## src/rtl/uc_pkg.sv

```systemverilog
// Shared types and constants for the uc_seq microcontroller sequencer.
package uc_pkg;

    // Sequencer states
    typedef enum logic [2:0] {
        S_INIT   = 3'd0,
        S_RUN    = 3'd1,
        S_WAIT   = 3'd2,
        S_HALT   = 3'd3,
        S_RESUME = 3'd4
    } state_t;

    // Control-flow opcodes (the 00xxxx group)
    localparam logic [5:0] OPC_J    = 6'b000000;
    localparam logic [5:0] OPC_JZ   = 6'b000001;
    localparam logic [5:0] OPC_JNZ  = 6'b000010;
    localparam logic [5:0] OPC_HALT = 6'b000011;

    // ALU operation codes
    localparam logic [2:0] ALU_ADD = 3'b010;
    localparam logic [2:0] ALU_SUB = 3'b011;

    // Raw decoder output, before commit gating
    typedef struct packed {
        logic       s_inc;
        logic       s_inm;
        logic       we3;
        logic       wez;
        logic [2:0] op;
        logic       is_halt;
    } dec_t;

endpackage

```

## src/rtl/uc_decode.sv

```systemverilog
// Purely combinational opcode decoder. i_halt_nop makes the halt opcode
// decode as a plain nop (used for the single re-entry cycle after HALT).
module uc_decode
    import uc_pkg::*;
(
    input  logic [5:0] i_opcode,
    input  logic       i_z,
    input  logic       i_halt_nop,
    output dec_t       o_dec
);

    // Decode table; everything not explicitly set stays 0
    always_comb begin
        o_dec = '0;
        if (i_opcode[5]) begin
            o_dec.op    = i_opcode[4:2];
            o_dec.we3   = 1'b1;
            o_dec.wez   = 1'b1;
            o_dec.s_inc = 1'b1;
        end else if (i_opcode[4]) begin
            o_dec.s_inm = 1'b1;
            o_dec.we3   = 1'b1;
            o_dec.s_inc = 1'b1;
        end else begin
            case (i_opcode)
                OPC_J:    o_dec.s_inc = 1'b0;
                OPC_JZ:   o_dec.s_inc = ~i_z;
                OPC_JNZ:  o_dec.s_inc = i_z;
                OPC_HALT: begin
                    o_dec.is_halt = ~i_halt_nop;
                    o_dec.s_inc   = i_halt_nop;
                end
                default:  o_dec.s_inc = 1'b1;
            endcase
        end
    end

endmodule

```

## src/rtl/uc_seq.sv

```systemverilog
// Run/step/halt sequencer wrapped around the microc decoder.
// Optional committed-instruction counter enabled by defining UC_ICOUNT_EN;
// otherwise icount is tied to 0 and no counter flops are built.
module uc_seq
    import uc_pkg::*;
#(
    parameter int ICNT_W = 16
)
(
    input  logic              clk,
    input  logic              reset,
    input  logic [5:0]        Opcode,
    input  logic              z,
    input  logic              run_mode,
    input  logic              step,
    input  logic              resume,
    output logic              s_inc,
    output logic              s_inm,
    output logic              we3,
    output logic              wez,
    output logic [2:0]        Op,
    output logic              pc_we,
    output logic              halted,
    output logic              busy,
    output logic [ICNT_W-1:0] icount
);

    state_t r_state;
    state_t w_next;
    logic   r_step_q;
    logic   w_step_edge;
    logic   w_commit;
    logic   w_halt_nop;
    dec_t   w_dec;

    assign w_step_edge = step & ~r_step_q;

    uc_decode u_decode (
        .i_opcode   (Opcode),
        .i_z        (z),
        .i_halt_nop (w_halt_nop),
        .o_dec      (w_dec)
    );

    // State register and step edge detector
    always_ff @(posedge clk or negedge reset) begin
        if (!reset) begin
            r_state  <= S_INIT;
            r_step_q <= 1'b0;
        end else begin
            r_state  <= w_next;
            r_step_q <= step;
        end
    end

    // Next-state logic; halt outranks a run_mode drop, run_mode outranks a step
    always_comb begin
        w_next = r_state;
        case (r_state)
            S_INIT:   w_next = run_mode ? S_RUN : S_WAIT;
            S_RUN: begin
                if (w_dec.is_halt)  w_next = S_HALT;
                else if (!run_mode) w_next = S_WAIT;
            end
            S_WAIT: begin
                if (run_mode)                         w_next = S_RUN;
                else if (w_step_edge && w_dec.is_halt) w_next = S_HALT;
            end
            S_HALT:   if (resume) w_next = S_RESUME;
            S_RESUME: w_next = run_mode ? S_RUN : S_WAIT;
            default:  w_next = S_INIT;
        endcase
    end

    // Commit decision per state; RESUME re-executes halt as a nop
    always_comb begin
        w_commit   = 1'b0;
        w_halt_nop = (r_state == S_RESUME);
        case (r_state)
            S_RUN:    w_commit = ~w_dec.is_halt;
            S_WAIT:   w_commit = ~run_mode & w_step_edge & ~w_dec.is_halt;
            S_RESUME: w_commit = 1'b1;
            default:  w_commit = 1'b0;
        endcase
    end

    // Outputs are gated by reset level so a mid-cycle reset kills them at once
    always_comb begin
        pc_we  = w_commit & reset;
        s_inc  = w_dec.s_inc & reset;
        s_inm  = w_dec.s_inm & reset;
        we3    = w_dec.we3 & w_commit & reset;
        wez    = w_dec.wez & w_commit & reset;
        Op     = w_dec.op & {3{reset}};
        halted = (r_state == S_HALT) & reset;
        busy   = (r_state == S_RUN) & reset;
    end

`ifdef UC_ICOUNT_EN
    localparam logic [ICNT_W-1:0] ICNT_ONE = ICNT_W'(1);
    logic [ICNT_W-1:0] r_icount;

    // Saturating commit counter
    always_ff @(posedge clk or negedge reset) begin
        if (!reset)
            r_icount <= '0;
        else if (w_commit && !(&r_icount))
            r_icount <= r_icount + ICNT_ONE;
    end

    assign icount = r_icount;
`else
    assign icount = '0;
`endif

endmodule

```

## config.mk

```make
export PLATFORM = ihp-sg13g2
export DESIGN_NAME = uc_seq
export DESIGN_NICKNAME = d
export VERILOG_FILES = /design/src/rtl/uc_pkg.sv /design/src/rtl/uc_decode.sv /design/src/rtl/uc_seq.sv
export SDC_FILE = /design/constraint.sdc
export NUM_CORES = 1
export LEC_CHECK = 0
export BUFFER_PORTS_ARGS = -buffer_cell sg13g2_buf_2
export CELL_PAD_IN_SITES_DETAIL_PLACEMENT = 0
export CELL_PAD_IN_SITES_GLOBAL_PLACEMENT = 1
export CORE_AREA = 20 20 83 86
export CTS_BUF_LIST = sg13g2_buf_4
export DETAILED_ROUTE_END_ITERATION = 16
export DIE_AREA = 0 0 103 106
export PLACE_DENSITY = 0.68
export SLEW_MARGIN = 0
export SYNTH_ARGS = -nofsm -noshare
export SYNTH_HDL_FRONTEND = slang
export SYNTH_SLANG_ARGS = --single-unit
export TNS_END_PERCENT = 30
```

## constraint.sdc

```tcl
create_clock -name clk -period 1.15 [get_ports clk]
set_clock_uncertainty 0.15 [all_clocks]
set_input_delay 0.1725 -clock clk [delete_from_list [all_inputs] [get_ports clk]]
set_output_delay 0.1725 -clock clk [all_outputs]
set_load 0.05 [all_outputs]
```

==> results of run 1 <==
-- cells by family (layout without fill, tap and decap cells) --
family | count (synthesis) | in the layout | share of synthesized area [%]
AO/OA/AOI/OAI | 13 | 13 | 17.8
buffers and inverters | 21 | 45 | 21.1
flip-flops | 4 | 4 | 25.6
other | 1 | 16 | 0.948
AND/OR/NAND/NOR | 28 | 28 | 34.6
-- cells in the final DEF, fill, tap and decap left out --
cell type | netlist | final
tielo | 1 | 16
buf_2 | 0 | 15
buf_1 | 16 | 15
and2_1 | 8 | 7
a21oi_1 | 5 | 5
buf_4 | 0 | 5
buf_8 | 1 | 5
inv_1 | 4 | 4
nor2b_1 | 5 | 4
o21ai_1 | 3 | 3
dfrbpq_1 | 4 | 3
nand3b_1 | 2 | 2
a22oi_1 | 2 | 2
nor3_1 | 4 | 2
nor3_2 | 0 | 2
nor2_1 | 2 | 2
a221oi_1 | 2 | 2
nor4_1 | 1 | 1
nand2_2 | 0 | 1
or4_1 | 1 | 1
and2_2 | 0 | 1
a21o_1 | 1 | 1
nor2b_2 | 0 | 1
nand2b_2 | 0 | 1
nand2_1 | 2 | 1
nand2b_1 | 2 | 1
and3_1 | 1 | 1
dlygate4sd3_1 | 0 | 1
dfrbpq_2 | 0 | 1
-- layout make-up --
type	instances	share of cell area (%)
clock buffer	3	3.58
timing repair buffer	38	33.5
multi-input combinational	41	35.3
inverter	4	1.79
sequential	4	16.2
tie	16	9.54
-- flip-flops by register name, indices dropped and copies added, names as in the netlist --
name / count
r_state: 3
r_step_q: 1
-- repair_timing --
item | 4_1_cts | 5_1_grt
hold endpoints to repair | 1 | 0
hold buffers | 1 | 0
pin swaps | 3 | 3
setup endpoints to repair | 6 | 7
resized for setup | 14 | 4
setup buffers | 1 | 0
-- metal layers --
metal | GRT usage, % | vias to the layer above
Metal1 | - | 275
Metal2 | 6.30 | 214
Metal3 | 6.06 | 4
Metal4 | 0 | 0
Metal5 | 0 | -
-- worst reg2reg max path, stage delays in order (launching register included) --
cell	delay (ns)
dfrbpq_1	0.18
buf_1	0.08
buf_1	0.10
nand2b_2	0.16
o21ai_1	0.10
a221oi_1	0.08
a221oi_1	0.10
-- power by group through the flow --
stage	clock network (uW)	registers [uW]	logic [uW]
final	129	255	453
after global routing	141	258	488
after CTS	133	255	434
after detailed placement	0	253	371
after global placement	0	251	371
after floorplan	0	254	294
-- stage by stage --
step / utilization (%) / area [sq um]
floorplan: - / 878
global placement: 27.5 / 1040
detailed placement: 27.5 / 1040
CTS: 31.8 / 1200
global route: 32.3 / 1220
finish: 32.3 / 1220
-- worst max path at each step --
| stage | end | depth (start not counted) | slack, ns | startpoint |
|---|---|---|---|---|
| after floorplan | we3 | 5 | -0.06 | r_state[1] |
| after global placement | we3 | 6 | -0.09 | step |
| after detailed placement | we3 | 6 | -0.09 | step |
| after CTS | we3 | 5 | -0.18 | r_state[1] |
| after global routing | we3 | 5 | -0.22 | r_state[1] |
| final | we3 | 5 | -0.16 | r_state[1] |
==> results.yml, run 1 <==
pwr:
  total_power_uw: 837
  pwr-share-comb_pct: 54.1
  p_leak_uw: 0.164
  p_per_area_nw_per_um2: 688
  max-vdd-ir-drop_mv: 1.68
  switching_share_pct: 38.1
  pwr-share-clk_pct: 15.4
  seqPwrFrac_pct: 30.5
  internal_power_uw: 518
  switching_power_uw: 319
critical_path:
  path_buf_inv: 1
  worstPathRequired_ns: 0.83
  cp_max_fo: 3
  r2r_cells: 6
  timing.rr.start: "r_state[2]"
  cp_slowest_stage_delay_ns: 0.19
  crit_chain: "nand3b_1 > or4_1 > a22oi_1 > nor2b_2 > buf_8"
  critical-path-top-delay-family: "simple AND/OR/NAND/NOR gates"
  reg2reg_to: "r_state[0]"
  arrival_ns: 0.98
  start_kind: "flop"
  slowest_stage: "dfrbpq_2"
  reg2reg_slack_ns: 0.05
  cp-end-kind: "output pin"
  critPathKind: "reg -> out"
cts:
  clk_pin_slew_ns: 0.03
  htree_levels: 1
  insertion_delay_ns: 0.15
  cts_buffers: 3
  ctsLongestPathBuffers: 2
  cts_tree: "done"
  cts.root.buffer_cell: "buf_4"
  cts.sinks: 4
floorplan:
  ios: 38
  die_area_sq_um: 10900
  fp.dieW_um: 103
  num_tap_cells: 0
  fp.coreArea_sq_um: 3770
  start_util_pct: 20.3
  die_h_um: 106
  rows: 16
worst_hold_path:
  worstHoldPathType: "in -> reg"
  holdPathStages: 2
  holdPathEnd: "r_state[1]"
  hold_start: "run_mode"
layout:
  diodes: 0
  multi_input_comb_area_sq_um: 430
  regArea_sq_um: 198
  instances_no_fill: 106
  nNetsFinal: 120
  syn_to_final_growth_pct: 59.0
  fill_cells: 275
  drive_gt1_share_pct: 30.2
route:
  highest_layer: "Metal4"
  route.detailed.drc: 0
  avgViaCountPerCell: 4.65
  wl_per_cell_um: 22.3
  drtIter0Drc: 32
  metal2_length_um: 1080
  wl_metal4_um: 18
  wl_metal3_um: 1260
  num_vias: 493
  drt-total-wl_um: 2360
  postRouteAntennaNets: 0
  first_pass_iters: 2
grt:
  grt_antenna_before_repair: 0
  grt_start_max_net_pins: 9
  grt_pass1_wl_um: 3450
  gr-total-overflow: 0
  grt_pass1_vias: 552
  grt.total_usage_pct: 3.09
placement:
  dp_hpwl_um: 2030
  dp.cells: 101
  gp_congestion: 0.578
  portBuffers: 21
  pre_cts_slack_ns: -0.0916
yosys:
  avgSynthCellArea_sq_um: 11.4
  ys_seq_area_share_pct: 25.6
  synth_flop_cell: "dfrbpq_1"
  synthesis.area_sq_um: 766
  synth_commonest_cells: "16 x buf_1, 8 x and2_1, 5 x a21oi_1, 5 x nor2b_1"
  yosys.area.top_type: "dfrbpq_1"
  synthCells: 67
  yosys_warnings: 1
  synth_area_leaders: "dfrbpq_1 26%, buf_1 15%, and2_1 9.5%"
  yosysUniqueCellTypes: 20
  yosysMostFrequentCell: "buf_1"
  synth-seq-cells: 4
  netlist.area_leader.share_pct: 25.6
run_status:
  violations: "setup timing"
  status: "finished, violations left"
timing:
  relSlewSlack_pct: 93.4
  setup_viol: 6
  tns_ns: -0.658
  drv_fanout: 0
  fin_crit_sh_pct: 114
  drv_slew: 0
  rsz0062_at_grt: "yes"
  timing.final.crit_period_ns: 1.31
  max_freq_ghz: 0.765
  worst_pin_slew_ns: 0.165
  timing.hold.ws_ns: 0.0440
  final_hold_viol_count: 0
  worst_slack_ns: -0.157
job:
  cap_violations: 0
Note: power is estimated with default switching activity, not from simulation.
==> run 2: changes to the inputs <==
==> constraint.sdc (replaced) <==
create_clock -name clk -period 1.15 [get_ports clk]
set_clock_uncertainty 0.15 [all_clocks]
set_input_delay 0.0575 -clock clk [delete_from_list [all_inputs] [get_ports clk]]
set_output_delay 0.0575 -clock clk [all_outputs]
set_load 0.05 [all_outputs]
==> results.yml, run 2 (same netlist as run 1, synthesis figures left out) <==
route:
  wl_per_cell_um: 22.3
  first_pass_iters: 2
  drtIter0Drc: 20
  avgViaCountPerCell: 4.73
  route.detailed.drc: 0
  drt-total-wl_um: 2230
  num_vias: 473
  postRouteAntennaNets: 0
timing:
  drv_fanout: 0
  worst_slack_ns: -0.0405
  worst_pin_slew_ns: 0.164
  final_hold_viol_count: 0
  setup_viol: 3
  timing.final.crit_period_ns: 1.19
  drv_slew: 0
  fin_crit_sh_pct: 104
  relSlewSlack_pct: 93.5
  rsz0062_at_grt: "yes"
  max_freq_ghz: 0.840
floorplan:
  ios: 38
  fp.dieW_um: 103
  num_tap_cells: 0
  start_util_pct: 20.3
  fp.coreArea_sq_um: 3770
  die_h_um: 106
  die_area_sq_um: 10900
  rows: 16
cts:
  clk_pin_slew_ns: 0.03
  ctsLongestPathBuffers: 2
  insertion_delay_ns: 0.15
  cts_tree: "done"
  cts_buffers: 3
  htree_levels: 1
  cts.sinks: 4
  cts.root.buffer_cell: "buf_4"
critical_path:
  worstPathRequired_ns: 0.94
  cp_max_fo: 3
  start_kind: "flop"
  critPathKind: "reg -> out"
  crit_chain: "nand3b_1 > or4_1 > a22oi_1 > nor2b_2 > buf_8"
  worstSetupStartpoint: "r_step_q"
  slowest_stage: "or4_1"
  timing.rr.start: "r_state[0]"
  cp-end-kind: "output pin"
  arrival_ns: 0.98
  cp_slowest_stage_delay_ns: 0.18
layout:
  regMostFlops: "r_state"
  final_cell_mix: "17 x buf_2, 16 x tielo, 8 x and2_1"
  final_common_cell: "buf_2"
  fill_cells: 276
  nNetsFinal: 114
  regArea_sq_um: 198
  drive_gt1_share_pct: 31.0
  largest_reg_flops: 3
  diodes: 0
  design_area_sq_um: 1160
  multi_input_comb_area_sq_um: 421
  instances_no_fill: 100
  reg_top3: "r_state: 3 flops, r_step_q: 1 flops"
  syn_to_final_growth_pct: 51.9
placement:
  gp_congestion: 0.582
  portBuffers: 21
  dp_hpwl_um: 1920
  dpl-instance-area_sq_um: 967
  dp.cells: 91
grt:
  grt.total_usage_pct: 2.95
  gr-total-overflow: 0
  grt_pass1_vias: 546
  grt_pass1_wl_um: 3400
  grt_antenna_before_repair: 0
  grt_start_max_net_pins: 9
pwr:
  p_per_area_nw_per_um2: 692
  max-vdd-ir-drop_mv: 1.80
  p_leak_uw: 0.168
worst_hold_path:
  worstHoldPathType: "in -> reg"
  hold_start: "run_mode"
run_status:
  status: "finished, violations left"
  violations: "setup timing"
job:
  cap_violations: 0
-- run 2: cell types whose count changed in the layout (fill, tap and decap cells not counted), sizes merged --
cell         change
buf              -9
dlygate4sd3      +3
-- run 2: layout make-up --
| cell class | count | share of cell area (%) |
|---|---|---|
| Multi-Input combinational cell | 41 | 36.2 |
| Timing Repair Buffer | 32 | 31.2 |
| Sequential cell | 4 | 17.0 |
| Tie cell | 16 | 9.98 |
| Clock buffer | 3 | 3.74 |
| Inverter | 4 | 1.87 |
-- run 2: path summary, 6_finish.rpt --
check / slack [ns] / end / cells past startpoint
max: -0.04 / we3 / 5
max reg2reg: 0.14 / r_state[1] / 5
max in group asynchronous: 0.41 / r_state[0] / 2
min reg2reg: 0.25 / r_state[2] / 3
min: 0.09 / r_state[1] / 5
min in group asynchronous: 0.42 / r_state[2] / 2
-- run 2: metrics by stage --
| stage | setup TNS [ns] | hold slack, ns | setup slack [ns] | power [uW] | util [%] |
|---|---|---|---|---|---|
| after floorplan | 0 | -0.0603 | 0.0433 | 547 | - |
| after global placement | 0 | 0.00723 | 0.0315 | 606 | 25.6 |
| after detailed placement | 0 | 0.0101 | 0.0289 | 607 | 25.6 |
| after CTS | -0.126 | 0.0780 | -0.0531 | 785 | 29.9 |
| after global routing | -0.303 | 0.115 | -0.0946 | 849 | 30.8 |
| final | -0.0736 | 0.0865 | -0.0405 | 805 | 30.8 |
-- run 2: where the power goes --
group          internal [uW]  switching, uW
Clock                   94.6           37.8
Combinational            166            253
Sequential               234           18.8
Total                    495            310
-- run 2: worst max-delay path, delay by kind of cell, from the launching register on --
family / cells / cell delay [ns]
AOI/OAI and AO/OA: 1 / 0.12
buffers and inverters: 1 / 0.10
DFF: 1 / 0.17
and+or+nand+nor: 3 / 0.45
-- run 2: per-layer routing --
layer | up-vias | global-route usage, % | routed length (um)
Metal1 | 263 | - | -
Metal2 | 208 | 5.75 | 967
Metal3 | 2 | 5.96 | 1260
Metal4 | 0 | 0 | 3
Metal5 | - | 0 | 0
-- run 2: what timing repair did --
action	CTS	global route
hold buffers	4	0
pin swaps	3	2
hold endpoints to repair	8	0
endpoints found under the setup margin	4	6
gates resized for setup	9	4
setup buffers	0	2
